## src/rtl/fpu_arbiter.sv

```systemverilog
`default_nettype none
// ============================================================================
// Module      : fpu_arbiter
// Description : Two-port arbiter that serializes requesters onto one shared
//               FPU, one operation in flight, round-robin on contention.
// Revision    : 1.0 - initial release
// ============================================================================
module fpu_arbiter (
    input  logic        clk,
    input  logic        rst,
    // requester 0
    input  logic        req0_order,
    input  logic [31:0] req0_rs1,
    input  logic [31:0] req0_rs2,
    input  logic [2:0]  req0_func3,
    output logic        req0_accepted,
    output logic        req0_done,
    output logic [31:0] req0_rd,
    // requester 1
    input  logic        req1_order,
    input  logic [31:0] req1_rs1,
    input  logic [31:0] req1_rs2,
    input  logic [2:0]  req1_func3,
    output logic        req1_accepted,
    output logic        req1_done,
    output logic [31:0] req1_rd,
    // shared FPU
    output logic        fpu_order,
    input  logic        fpu_accepted,
    input  logic        fpu_done,
    output logic [31:0] fpu_rs1,
    output logic [31:0] fpu_rs2,
    output logic [2:0]  fpu_func3,
    input  logic [31:0] fpu_rd
);

    typedef enum logic [1:0] {
        c_IDLE  = 2'd0,
        c_ISSUE = 2'd1,
        c_WAIT  = 2'd2,
        c_RESP  = 2'd3
    } state_t;

    state_t      r_state;
    logic        r_prio;      // port that wins when both order
    logic        r_gnt;       // port owning the in-flight operation
    logic [31:0] r_rs1;
    logic [31:0] r_rs2;
    logic [2:0]  r_func3;
    logic [31:0] r_result;    // single result register shared by both ports
    logic        r_fpu_order;
    logic        r_acc0;
    logic        r_acc1;
    logic        r_done0;
    logic        r_done1;

    state_t      w_state;
    logic        w_prio;
    logic        w_gnt;
    logic        w_sel;
    logic [31:0] w_rs1;
    logic [31:0] w_rs2;
    logic [2:0]  w_func3;
    logic [31:0] w_result;
    logic        w_fpu_order;
    logic        w_acc0;
    logic        w_acc1;
    logic        w_done0;
    logic        w_done1;

    // With both ordering the pointer decides; otherwise the lone orderer wins.
    assign w_sel = (req0_order && req1_order) ? r_prio : req1_order;

    // Next-state and next-output logic; every output is registered below.
    always_comb begin
        w_state     = r_state;
        w_prio      = r_prio;
        w_gnt       = r_gnt;
        w_rs1       = r_rs1;
        w_rs2       = r_rs2;
        w_func3     = r_func3;
        w_result    = r_result;
        w_fpu_order = 1'b0;
        w_acc0      = 1'b0;
        w_acc1      = 1'b0;
        w_done0     = 1'b0;
        w_done1     = 1'b0;
        case (r_state)
            c_IDLE: begin
                if (req0_order || req1_order) begin
                    w_gnt       = w_sel;
                    w_prio      = ~w_sel;
                    w_rs1       = w_sel ? req1_rs1   : req0_rs1;
                    w_rs2       = w_sel ? req1_rs2   : req0_rs2;
                    w_func3     = w_sel ? req1_func3 : req0_func3;
                    w_acc0      = ~w_sel;
                    w_acc1      = w_sel;
                    w_fpu_order = 1'b1;
                    w_state     = c_ISSUE;
                end
            end
            c_ISSUE: begin
                if (fpu_accepted) begin
                    if (fpu_done) begin
                        w_result = fpu_rd;
                        w_done0  = ~r_gnt;
                        w_done1  = r_gnt;
                        w_state  = c_RESP;
                    end else begin
                        w_state  = c_WAIT;
                    end
                end else begin
                    // FPU has not taken the order yet: keep offering it
                    w_fpu_order = 1'b1;
                end
            end
            c_WAIT: begin
                if (fpu_done) begin
                    w_result = fpu_rd;
                    w_done0  = ~r_gnt;
                    w_done1  = r_gnt;
                    w_state  = c_RESP;
                end
            end
            c_RESP: begin
                w_state = c_IDLE;
            end
            default: begin
                w_state = c_IDLE;
            end
        endcase
    end

    // State and output registers with synchronous reset.
    always_ff @(posedge clk) begin
        if (rst) begin
            r_state     <= c_IDLE;
            r_prio      <= 1'b0;
            r_gnt       <= 1'b0;
            r_rs1       <= 32'd0;
            r_rs2       <= 32'd0;
            r_func3     <= 3'd0;
            r_result    <= 32'd0;
            r_fpu_order <= 1'b0;
            r_acc0      <= 1'b0;
            r_acc1      <= 1'b0;
            r_done0     <= 1'b0;
            r_done1     <= 1'b0;
        end else begin
            r_state     <= w_state;
            r_prio      <= w_prio;
            r_gnt       <= w_gnt;
            r_rs1       <= w_rs1;
            r_rs2       <= w_rs2;
            r_func3     <= w_func3;
            r_result    <= w_result;
            r_fpu_order <= w_fpu_order;
            r_acc0      <= w_acc0;
            r_acc1      <= w_acc1;
            r_done0     <= w_done0;
            r_done1     <= w_done1;
        end
    end

    assign req0_accepted = r_acc0;
    assign req1_accepted = r_acc1;
    assign req0_done     = r_done0;
    assign req1_done     = r_done1;
    assign req0_rd       = r_result;
    assign req1_rd       = r_result;
    assign fpu_order     = r_fpu_order;
    assign fpu_rs1       = r_rs1;
    assign fpu_rs2       = r_rs2;
    assign fpu_func3     = r_func3;

endmodule
`default_nettype wire

```

## config.mk

```make
export PLATFORM = asap7
export DESIGN_NAME = fpu_arbiter
export DESIGN_NICKNAME = d
export VERILOG_FILES = /design/src/rtl/fpu_arbiter.sv
export SDC_FILE = /design/constraint.sdc
export NUM_CORES = 1
export LEC_CHECK = 0
export BUFFER_PORTS_ARGS = -buffer_cell BUFx2_ASAP7_75t_R
export CAP_MARGIN = 20
export CORE_MARGIN = 1
export CORE_UTILIZATION = 46
export CORNER = BC
export DETAILED_ROUTE_END_ITERATION = 8
export PLACE_DENSITY_LB_ADDON = 0.05
export RECOVER_POWER = 50
export SETUP_SLACK_MARGIN = 50.0
export SLEW_MARGIN = 10
export SYNTH_ARGS = -nofsm -noshare
export SYNTH_HDL_FRONTEND = slang
export SYNTH_SLANG_ARGS = --single-unit
```

## constraint.sdc

```tcl
# times in ps, capacitances in fF
create_clock -name clk -period 260 [get_ports clk]
set_clock_uncertainty 15 [all_clocks]
set_input_delay 39 -clock clk [delete_from_list [all_inputs] [get_ports clk]]
set_output_delay 39 -clock clk [all_outputs]
set_load 1 [all_outputs]
```

== Word level (Yosys, flattened, before mapping) ==
Index checks and enable logic that the tools add are counted.
Word-level totals
  register bits after elaboration: 108
  bits of input ports: 172
  output and inout bits: 136
  logic and storage cells: 51
Operators by class
  eq/ne operators: 6
  mux-type cells: 21
  bitwise gates (word level): 4
  reductions and logical operators: 8
Operators with widths (number)
  32-bit 2-to-1 mux: 4
  32-bit case mux with 2 select lines: 1
  1-bit 2-to-1 mux: 8
  2-bit case mux with 4 select lines: 1
  2-bit 2-to-1 mux: 3
  2-bit != test (second input constant): 3
  1-bit case mux with 2 select lines: 3
  2-bit == test (second input constant): 2
  1-bit inverter: 4
  2-bit AND reduction: 2
  3-bit 2-to-1 mux: 1
  3-bit AND reduction: 1
  3-bit OR reduction: 1
  2-bit by 1-bit == test with 1-bit output (second input constant): 1
  2-bit logical NOT: 1
  2-bit nonzero test: 1
  1-bit logical AND: 1
  1-bit logical OR: 1

== Depth between registers and ports, before layout ==
Gate-level depths: netlist of run 1.
  word-level depth: 4
  mapped depth: 6
  depth with buffers taken out: 4

== Worst setup path before layout of run 1 ==
OpenSTA, ideal clock, no wires.
  kind: reg2reg
  from: reg r_state[0]
  to: reg r_func3[0] (netlist: fpu_func3[0])
  library setup time: 15.2 ps
  arrival time: 164.4 ps
  required time: 229.8 ps
  setup slack: 65.5 ps
  stages on the path, launching flop included: 6
  path buffers: 2
  path through: DFFHQNx1 -> OA211x2 -> BUFx3 -> NOR2x1 -> BUFx2 -> AO222x2
Between the ends
  cells in the longest elaborated chain, start to end: 2
Ends and longest elaborated chain
  start, declared: line 44  | state_t r_state;
  start signal, assigned: line 137  | r_state <= c_IDLE;
  start signal, assigned: line 150  | r_state <= w_state;
  2-bit logical NOT: line 88  | case (r_state)
  2-bit AND reduction (no line)
  end signal, assigned: line 155  | r_func3 <= w_func3;
  end, declared: line 49  | logic [2:0] r_func3;
No other way between the ends.
A chain may end at the register's enable or synchronous reset.

== Final worst setup path of run 1 ==
  from: reg r_state[0]
  to: reg r_rs1[5] (netlist: fpu_rs1[5])
Between the ends
  cells in the longest elaborated chain, start to end: 2
Ends and longest elaborated chain
  2-bit logical NOT: line 88
  2-bit AND reduction (no line)
  end signal, assigned: line 153  | r_rs1 <= w_rs1;
  end, declared: line 47  | logic [31:0] r_rs1;
No other way between the ends.

==> run metrics, run 1 <==
status complete, no violations; VDD IR max 5.221 mV; fin crit share 80.13%; area delta synth->final 55.64%; Cell Int Power 1.154 mW; critical path capture point type flop; drt drc 0; Mapped Area 71.81 um2; syn nets 708; root buffer cell BUFx4; highest-delay cell along the critical path DFFHQNx1; die height 14.49 um; Reg power frac 46.3%; RSZ-0062 raised after global routing no; M4 Routed Length 288 um; Iter 0 DRT Violations 227; clock network power share 24.3%; Sum Neg Setup Slack 0 ps; flops & latches, synth 108; most frequent cells in the layout BUFx2, INVx1, DFFHQNx1; Sw Share 27.97%; final setup violation count 0; combinational power share 29.5%; First-pass DRT Iterations 4; normalized max-slew margin 67.01%; Peak Freq 4.800 GHz; Die Area 210.1 um2; Final Max Tran Viols 0; drt wl/cell 1.987 um; clk slew on worst S/H paths 23 ps; FILL cells 718; CTS tree done; clock sinks 108; final wirelength 2229 um; Worst Tran Pin Value 105.6 ps; Sw Pwr 0.4482 mW; Crit Path Class reg -> reg; H-tree depth 3; Final Critical Period 208.3 ps; Port Buf Inserts 307; post-DR vias/cell 6.362; global-route wire length before repair 3151 um; DRT antenna net count 0; io pins 308; Crit path required time 294 ps; largest stage delay on the critical path 52 ps; initial core utilization 47.58%; core area 150.9 um2; diode count 0; worst hold-check path type in -> reg; critical-path cell list AND2x4 > OA211x2 > AND2x2 > AO222x2; total CTS buffers 9; register area share after synthesis 43.86%; Clock Path Buffers 2; Cell variety after synth 19; gr usage total 11.64%; Cells after Synth 536; Worst EP arrival 242 ps; routed wl M3 1015 um; largest net degree at the start of global routing 52; Cell Rows 45; Placer Congestion 0.5876; max-capacitance violation count 0; r2r worst-path depth 4; vias in the first global route 6767; CP Launch Type flop; layout cell share with drive strength beyond 1 62.21%; commonest non-fill, non-tap cell in the layout BUFx2; Pwr Total 1.602 mW; Pwr Density 14340 mW/mm2; CP max FO 26; Die X 14.49 um; synth warn 1; hold-critical path depth 4; DRT M2 WL 721 um; Post-DP HPWL 1384 um; Final Hold Violating Endpoints 0; Leakage 62.74 nW; nets@finish 1199; vias after detailed routing 7138; GR Overflow Total 0; worst-skew pair later-pin latency 50 ps; Syn Area/Cell 0.1340 um2
## power by group through the flow
stage / Clock (mW) / Sequential [mW] / Combinational (mW)
after global placement: 0 / 0.765 / 0.380
after detailed placement: 0 / 0.764 / 0.383
after global routing: 0.408 / 0.744 / 0.492
final: 0.389 / 0.741 / 0.472
after CTS: 0.394 / 0.740 / 0.443
after floorplan: 0 / 0.761 / 0.249
## through the flow
| stage | std cells | hold WS (ps) | instance area, um2 | setup slack (ps) | utilization, % |
|---|---|---|---|---|---|
| floorplan | 536 | 20.37 | 71.81 | 65.46 | - |
| CTS | 1066 | 0.07430 | 107.6 | 50.53 | 71.29 |
| finish | 1122 | 1.879 | 111.8 | 51.66 | 74.06 |
| global route | 1122 | -0.08321 | 111.8 | 46.86 | 74.06 |
| detailed placement | 874 | 22.39 | 92.74 | 48.08 | 61.46 |
| global placement | 874 | 22.59 | 92.74 | 51.31 | 61.46 |
## cells by family (layout without fill, tap and decap cells)
| kind of cell | after synthesis | after routing | synth area share [%] |
|---|---|---|---|
| buffers and inverters | 184 | 679 | 14.50 |
| AO/OA/AOI/OAI | 111 | 112 | 25.22 |
| AND/OR/NAND/NOR | 133 | 133 | 16.43 |
| flip-flops | 108 | 108 | 43.86 |
## flip-flops by register name (all words and copies together), names as in the netlist
| signal | cells |
|---|---|
| fpu_rs1 | 32 |
| req1_done | 1 |
| req0_done | 1 |
| r_prio | 1 |
| r_state | 2 |
| req0_accepted | 1 |
| fpu_order | 1 |
| req0_rd | 32 |
| req1_accepted | 1 |
| r_gnt | 1 |
| fpu_func3 | 3 |
| fpu_rs2 | 32 |
## final timing paths
path	slack (ps)	start	end
max reg2reg	52	r_state[0]	fpu_rs1[5]
min reg2reg	22	r_gnt	req0_done
max	52	r_state[0]	fpu_rs1[5]
min	2	fpu_rd[5]	req0_rd[5]
## worst max-delay path: cells and delay by family, from the launching register on
family           cells  cell delay [ps]
AO/OA/AOI/OAI        2               73
flip-flops           1               52
AND/OR/NAND/NOR      2               61
## metal layers
metal	track usage [%]	share of wire (%)
M7	0	0
M6	0	0
M5	6.896	9.2
M4	5.526	13
M3	21.67	46
M2	23.45	32
## final cells by class
class                           instances  area (um2)  area share (%)
Multi-Input combinational cell        245       29.98           26.82
Inverter                              113       4.943           4.423
Clock buffer                           15       1.895           1.696
Sequential cell                       108       31.49           28.18
Clock inverter                          1      0.1021         0.09132
Tap cell                               90       2.624           2.348
Timing Repair Buffer                  550       40.72           36.44
## synthesized netlist by cell type
library cell  count  area [um2]
INVx1           113       4.943
DFFHQNx1        108       31.49
NOR2x1           78       6.823
BUFx2            63       4.593
AND2x2           44       3.849
AO221x1          43       6.269
AOI221x1         32       6.532
AO222x2          22       3.849
AO21x1            6      0.5249
BUFx3             5      0.4374
OA211x2           4      0.4666
AND4x1            3      0.3062
BUFx6f            3      0.4374
NAND2x1           3      0.2624
AND2x4            2      0.2916
AO22x1            2      0.2624
OA21x2            2      0.2041
OR3x1             2      0.1750
AND3x1            1     0.08748
## repair_timing
item | in CTS | in global routing
setup endpoints to repair | 10 | 65
gates resized for setup | 1 | 1
hold buffers | 176 | 47
pin swaps | 0 | 3
hold endpoints to repair | 102 | 47
gates cloned | 0 | 1
setup buffers | 0 | 8
(Power assumes the default switching activity.)
==> inputs of run 2 (changes only) <==
==> constraint.sdc (replaced) <==
# times in ps, capacitances in fF
create_clock -name clk -period 210 [get_ports clk]
set_clock_uncertainty 15 [all_clocks]
set_input_delay 31.5 -clock clk [delete_from_list [all_inputs] [get_ports clk]]
set_output_delay 31.5 -clock clk [all_outputs]
set_load 1 [all_outputs]
==> run 2 against run 1 <==
Compared with the run above:
- clock power grew 3%
- fmax grew 8.9%
- register-to-register slack lost 33 ps
- largest cell class unchanged
- non-clock buffer count grew 131
- die area is the same
- global-route usage grew 1.5 points
- first-iteration DRC count grew 2.2%
- sequential share of layout area shrank 3.0 points
- count of clock-buffer cells in the layout shrank 4
- hold slack gained 0.34 ps
- setup slack lost 33 ps
- critical endpoint is now fpu_rs1[26]
- design area grew 12%
==> run metrics, run 2 (synthesis results as in run 1) <==
normalized max-slew margin 73.20%; GR Overflow Total 0; Cell Rows 45; total CTS buffers 9; Die Area 210.1 um2; Die X 14.49 um; M4 Routed Length 343 um; vias in the first global route 7518; post-placement cell area 93.06 um2; most frequent cells in the layout BUFx2, BUFx3, INVx1; CP max FO 22; Post-DP HPWL 1371 um; Final Hold Violating Endpoints 0; CTS tree done; drt wl/cell 2.126 um; max-capacitance violation count 0; Crit path required time 244 ps; status complete, no violations; clock sinks 108; H-tree depth 3; final wirelength 2668 um; die height 14.49 um; Final Critical Period 191.3 ps; area delta synth->final 74.17%; commonest non-fill, non-tap cell in the layout BUFx2; Crit Path Class reg -> reg; DRT M2 WL 817 um; Placer Congestion 0.5950; layout cell share with drive strength beyond 1 67.38%; final setup violation count 0; drt drc 0; core area 150.9 um2; clk slew on worst S/H paths 23 ps; setup ws final 18.68 ps; RSZ-0062 raised after global routing yes; Port Buf Inserts 307; worst-skew pair later-pin latency 49 ps; gr usage total 13.12%; post-DR vias/cell 6.396; Sum Neg Setup Slack 0 ps; Clock Path Buffers 2; Setup WS pre-CTS 10.99 ps; io pins 308; Worst Tran Pin Value 85.77 ps; Pwr Density 16480 mW/mm2; Finished Core Util 82.88%; initial core utilization 47.58%; diode count 0; Final Max Tran Viols 0; routed wl M3 1300 um; Worst EP arrival 226 ps; placed cells 876; DRT antenna net count 0; Leakage 79.10 nW; Post-Layout Inst Area 125.1 um2; nets@finish 1333; root buffer cell BUFx4; worst hold-check path type in -> reg; global-route wire length before repair 3548 um; vias after detailed routing 8027; critical path capture point type flop; Finished Layout Cells 1255; First-pass DRT Iterations 4; Iter 0 DRT Violations 232; Pwr Total 2.062 mW; Peak Freq 5.227 GHz; Hold WS 2.224 ps; fin crit share 91.11%; CP Launch Type flop; largest net degree at the start of global routing 46; VDD IR max 5.127 mV
run 2: changes by cell type in the layout (fill, tap and decap cells not counted), sizes merged:
cell and delta:
AND2 +2, BUF +127, INV +3, NOR2 +2, OA211 -1
run 2: what timing repair did:
item / in CTS / in global routing
cloned: 4 / 6
hold endpoints to repair: 103 / 50
gates resized for setup: 129 / 54
pin swaps: 2 / 6
hold buffers: 194 / 55
endpoints found under the setup margin: 220 / 240
setup buffers: 73 / 32
run 2: worst paths after layout:
kind | startpoint | endpoint | slack, ps | cells after the start
worst min-delay path | req1_rs2[17] | fpu_rs2[17] | 2 | 4
worst min register to register | r_gnt | req0_done | 22 | 1
worst max register to register | r_state[1] | fpu_rs1[26] | 19 | 5
worst max-delay path | r_state[1] | fpu_rs1[26] | 19 | 5
run 2: layer usage:
metal / vias to the layer above / track usage [%] / share of wire [%]
M5: 0 / 7.250 / 7.7
M2: 4045 / 25.75 / 31
M6: 0 / 0 / 0
M4: 198 / 5.658 / 13
M3: 762 / 25.65 / 49
M1: 3022 / - / -
M7: - / 0.2179 / 0
run 2: worst max-delay path, stage by stage, from the launching register on:
cell and delay, ps:
DFFHQNx2 50, AND2x4 18, OA211x2 39, BUFx12f 21
AO221x1 26, AND2x2 15
run 2: cell type report:
| type | instances | area, um2 |
|---|---|---|
| multi-input combinational | 248 | 31.11 |
| tap | 90 | 2.624 |
| sequential | 108 | 31.51 |
| clock inverter | 4 | 0.2916 |
| inverter | 113 | 4.972 |
| clock buffer | 11 | 1.152 |
| timing repair buffer | 681 | 53.41 |
| fill | 668 | 25.84 |
run 2: where the power goes:
part | internal, mW | leakage (nW) | switching (mW)
registers | 0.874 | 17.6 | 0.0372
clock network | 0.137 | 1.05 | 0.265
logic | 0.443 | 60.4 | 0.306
total | 1.45 | 79.1 | 0.608
==> inputs of run 3 (changes only) <==
--- a/config.mk
+++ b/config.mk
@@ -10,11 +10,13 @@
 export CORE_MARGIN = 1
 export CORE_UTILIZATION = 46
 export CORNER = BC
+export CTS_BUF_LIST = BUFx16f_ASAP7_75t_R
 export DETAILED_ROUTE_END_ITERATION = 8
 export PLACE_DENSITY_LB_ADDON = 0.05
 export RECOVER_POWER = 50
-export SETUP_SLACK_MARGIN = 50.0
+export SETUP_SLACK_MARGIN = 30.0
 export SLEW_MARGIN = 10
 export SYNTH_ARGS = -nofsm -noshare
 export SYNTH_HDL_FRONTEND = slang
 export SYNTH_SLANG_ARGS = --single-unit
+export TNS_END_PERCENT = 30
==> run 3 against run 2 <==
Compared with the run above:
- power up 4.4%
- first-iteration DRC count down 15%
- fmax up 4.5%
- sequential power up 2%
- global-route usage down 2.1 points
- routed wire length down 27%
- clock power up 75%
- critical endpoint is now fpu_rs2[8]
- largest cell class is now registers
==> run metrics, run 3 (synthesis results as in run 1) <==
Worst EP arrival 197 ps; final setup violation count 0; largest stage delay on the critical path 45 ps; Pwr Density 20860 mW/mm2; die height 14.49 um; core area 150.9 um2; CP max FO 24; largest net degree at the start of global routing 33; vias in the first global route 6320; H-tree depth 3; setup ws final 26.97 ps; register-to-register path setup slack 27 ps; CTS tree done; final wirelength 1935 um; status complete, no violations; Worst Tran Pin Value 55.01 ps; RSZ-0062 raised after global routing yes; layout cell share with drive strength beyond 1 56.00%; Crit path required time 224 ps; r2r worst-path depth 5; worst-skew pair later-pin latency 38 ps; Final Critical Period 183.0 ps; Crit Path Class reg -> reg; diode count 0; Pwr Total 2.153 mW; post-DR vias/cell 6.430; initial core utilization 47.58%; Placer Congestion 0.5962; Final Max Tran Viols 0; hold-critical path depth 3; max-capacitance violation count 0; FF-to-FF End fpu_rs2[8]; vias after detailed routing 6308; hold_sp req1_rs2[17]; Iter 0 DRT Violations 198; clk slew on worst S/H paths 11 ps; Leakage 58.78 nW; Die Area 210.1 um2; critical-path cell list AND2x4 > OA21x2 > AND3x1 > BUFx3 > AO222x2; Die X 14.49 um; Crit Reg-Reg Startpoint r_state[1]; drt wl/cell 1.972 um; Hold WS 4.209 ps; Setup WS pre-CTS 17.18 ps; commonest non-fill, non-tap cell in the layout BUFx2; worst path bufs/invs 1; normalized max-slew margin 82.81%; Peak Freq 5.464 GHz; clock sinks 108; root buffer cell BUFx16f; FILL cells 790; First-pass DRT Iterations 4; Hold Path Sink fpu_rs2[17]; highest-delay cell along the critical path DFFHQNx1; critical path capture point type flop; global-route wire length before repair 2979 um; Cell Rows 45; Clock Path Buffers 2; nets@finish 1059; most frequent cells in the layout BUFx2, INVx1, DFFHQNx1; total CTS buffers 9; area delta synth->final 43.72%; Port Buf Inserts 307; Final Hold Violating Endpoints 0; VDD IR max 6.764 mV; worst hold-check path type in -> reg; gr usage total 11.02%; crit-path leading delay family flip-flops; Post-DP HPWL 1420 um; GR Overflow Total 0; DRT antenna net count 0; io pins 308; CP Launch Type flop; Sum Neg Setup Slack 0 ps; fin crit share 87.16%; drt drc 0
==> run 3: cell count changes in the layout (fill, tap and decap cells not counted), moves of 5 or more <==
cell | before | now
BUFx6f | 13 | 5
BUFx4 | 9 | 0
BUFx3 | 124 | 16
BUFx16f | 1 | 9
BUFx2 | 539 | 388
NOR2x2 | 8 | 1
NOR2x1 | 72 | 77
==> run 3: cell type report <==
class	instances	area, um2	area share, %
clock buffers	9	2.887	2.797
clock inverters	6	0.4082	0.3956
inverters	113	4.943	4.789
multi-input cells	244	29.96	29.03
flip-flops and latches	108	31.49	30.52
well taps	90	2.624	2.543
repair buffers	411	30.88	29.92
==> run 3: metal layers <==
layer / wire, um / GRT usage [%] / share of wire, %
M6: 0 / 0 / 0
M7: 0 / 0 / 0
M2: 668 / 23.28 / 35
M3: 841 / 19.84 / 43
M5: 171 / 6.051 / 8.8
M4: 253 / 5.356 / 13
==> run 3: metrics by stage <==
step                      utilization, %  std cells  area (um2)
final                              68.39        981       103.2
after global routing               68.39        981       103.2
after CTS                          68.22        980       102.9
after detailed placement           62.06        883       93.65
after global placement             62.06        883       93.65
after floorplan                        -        536       72.26
==> run 3: worst max path at each step <==
stage,from,to,depth (start not counted)
finish,r_state[1],fpu_rs2[8],5
global route,r_state[0],req0_rd[13],5
CTS,r_state[1],fpu_rs1[12],5
detailed placement,r_state[1],fpu_rs1[22],5
global placement,r_state[1],fpu_rs1[26],5
floorplan,r_state[0],fpu_rs1[10],6
==> run 3: power by group <==
part | total [mW] | internal [mW] | leakage [nW] | switching [mW]
sequential | 0.925 | 0.883 | 17.6 | 0.0423
clock | 0.705 | 0.402 | 3.20 | 0.303
combinational | 0.522 | 0.292 | 38.0 | 0.230
==> run 3: tightest hold or removal path, stage by stage <==
cell and delay, ps:
BUFx2 10, BUFx2 12, AO22x1 14
==> run 3: repair_timing <==
| item | in CTS | in global routing |
|---|---|---|
| setup buffers | 2 | 1 |
| endpoints found under the hold margin | 59 | 0 |
| endpoints found under the setup margin | 90 | 92 |
| pin swaps | 1 | 0 |
| hold buffers | 80 | 0 |
| cloned | 0 | 0 |
| gates resized for setup | 0 | 2 |
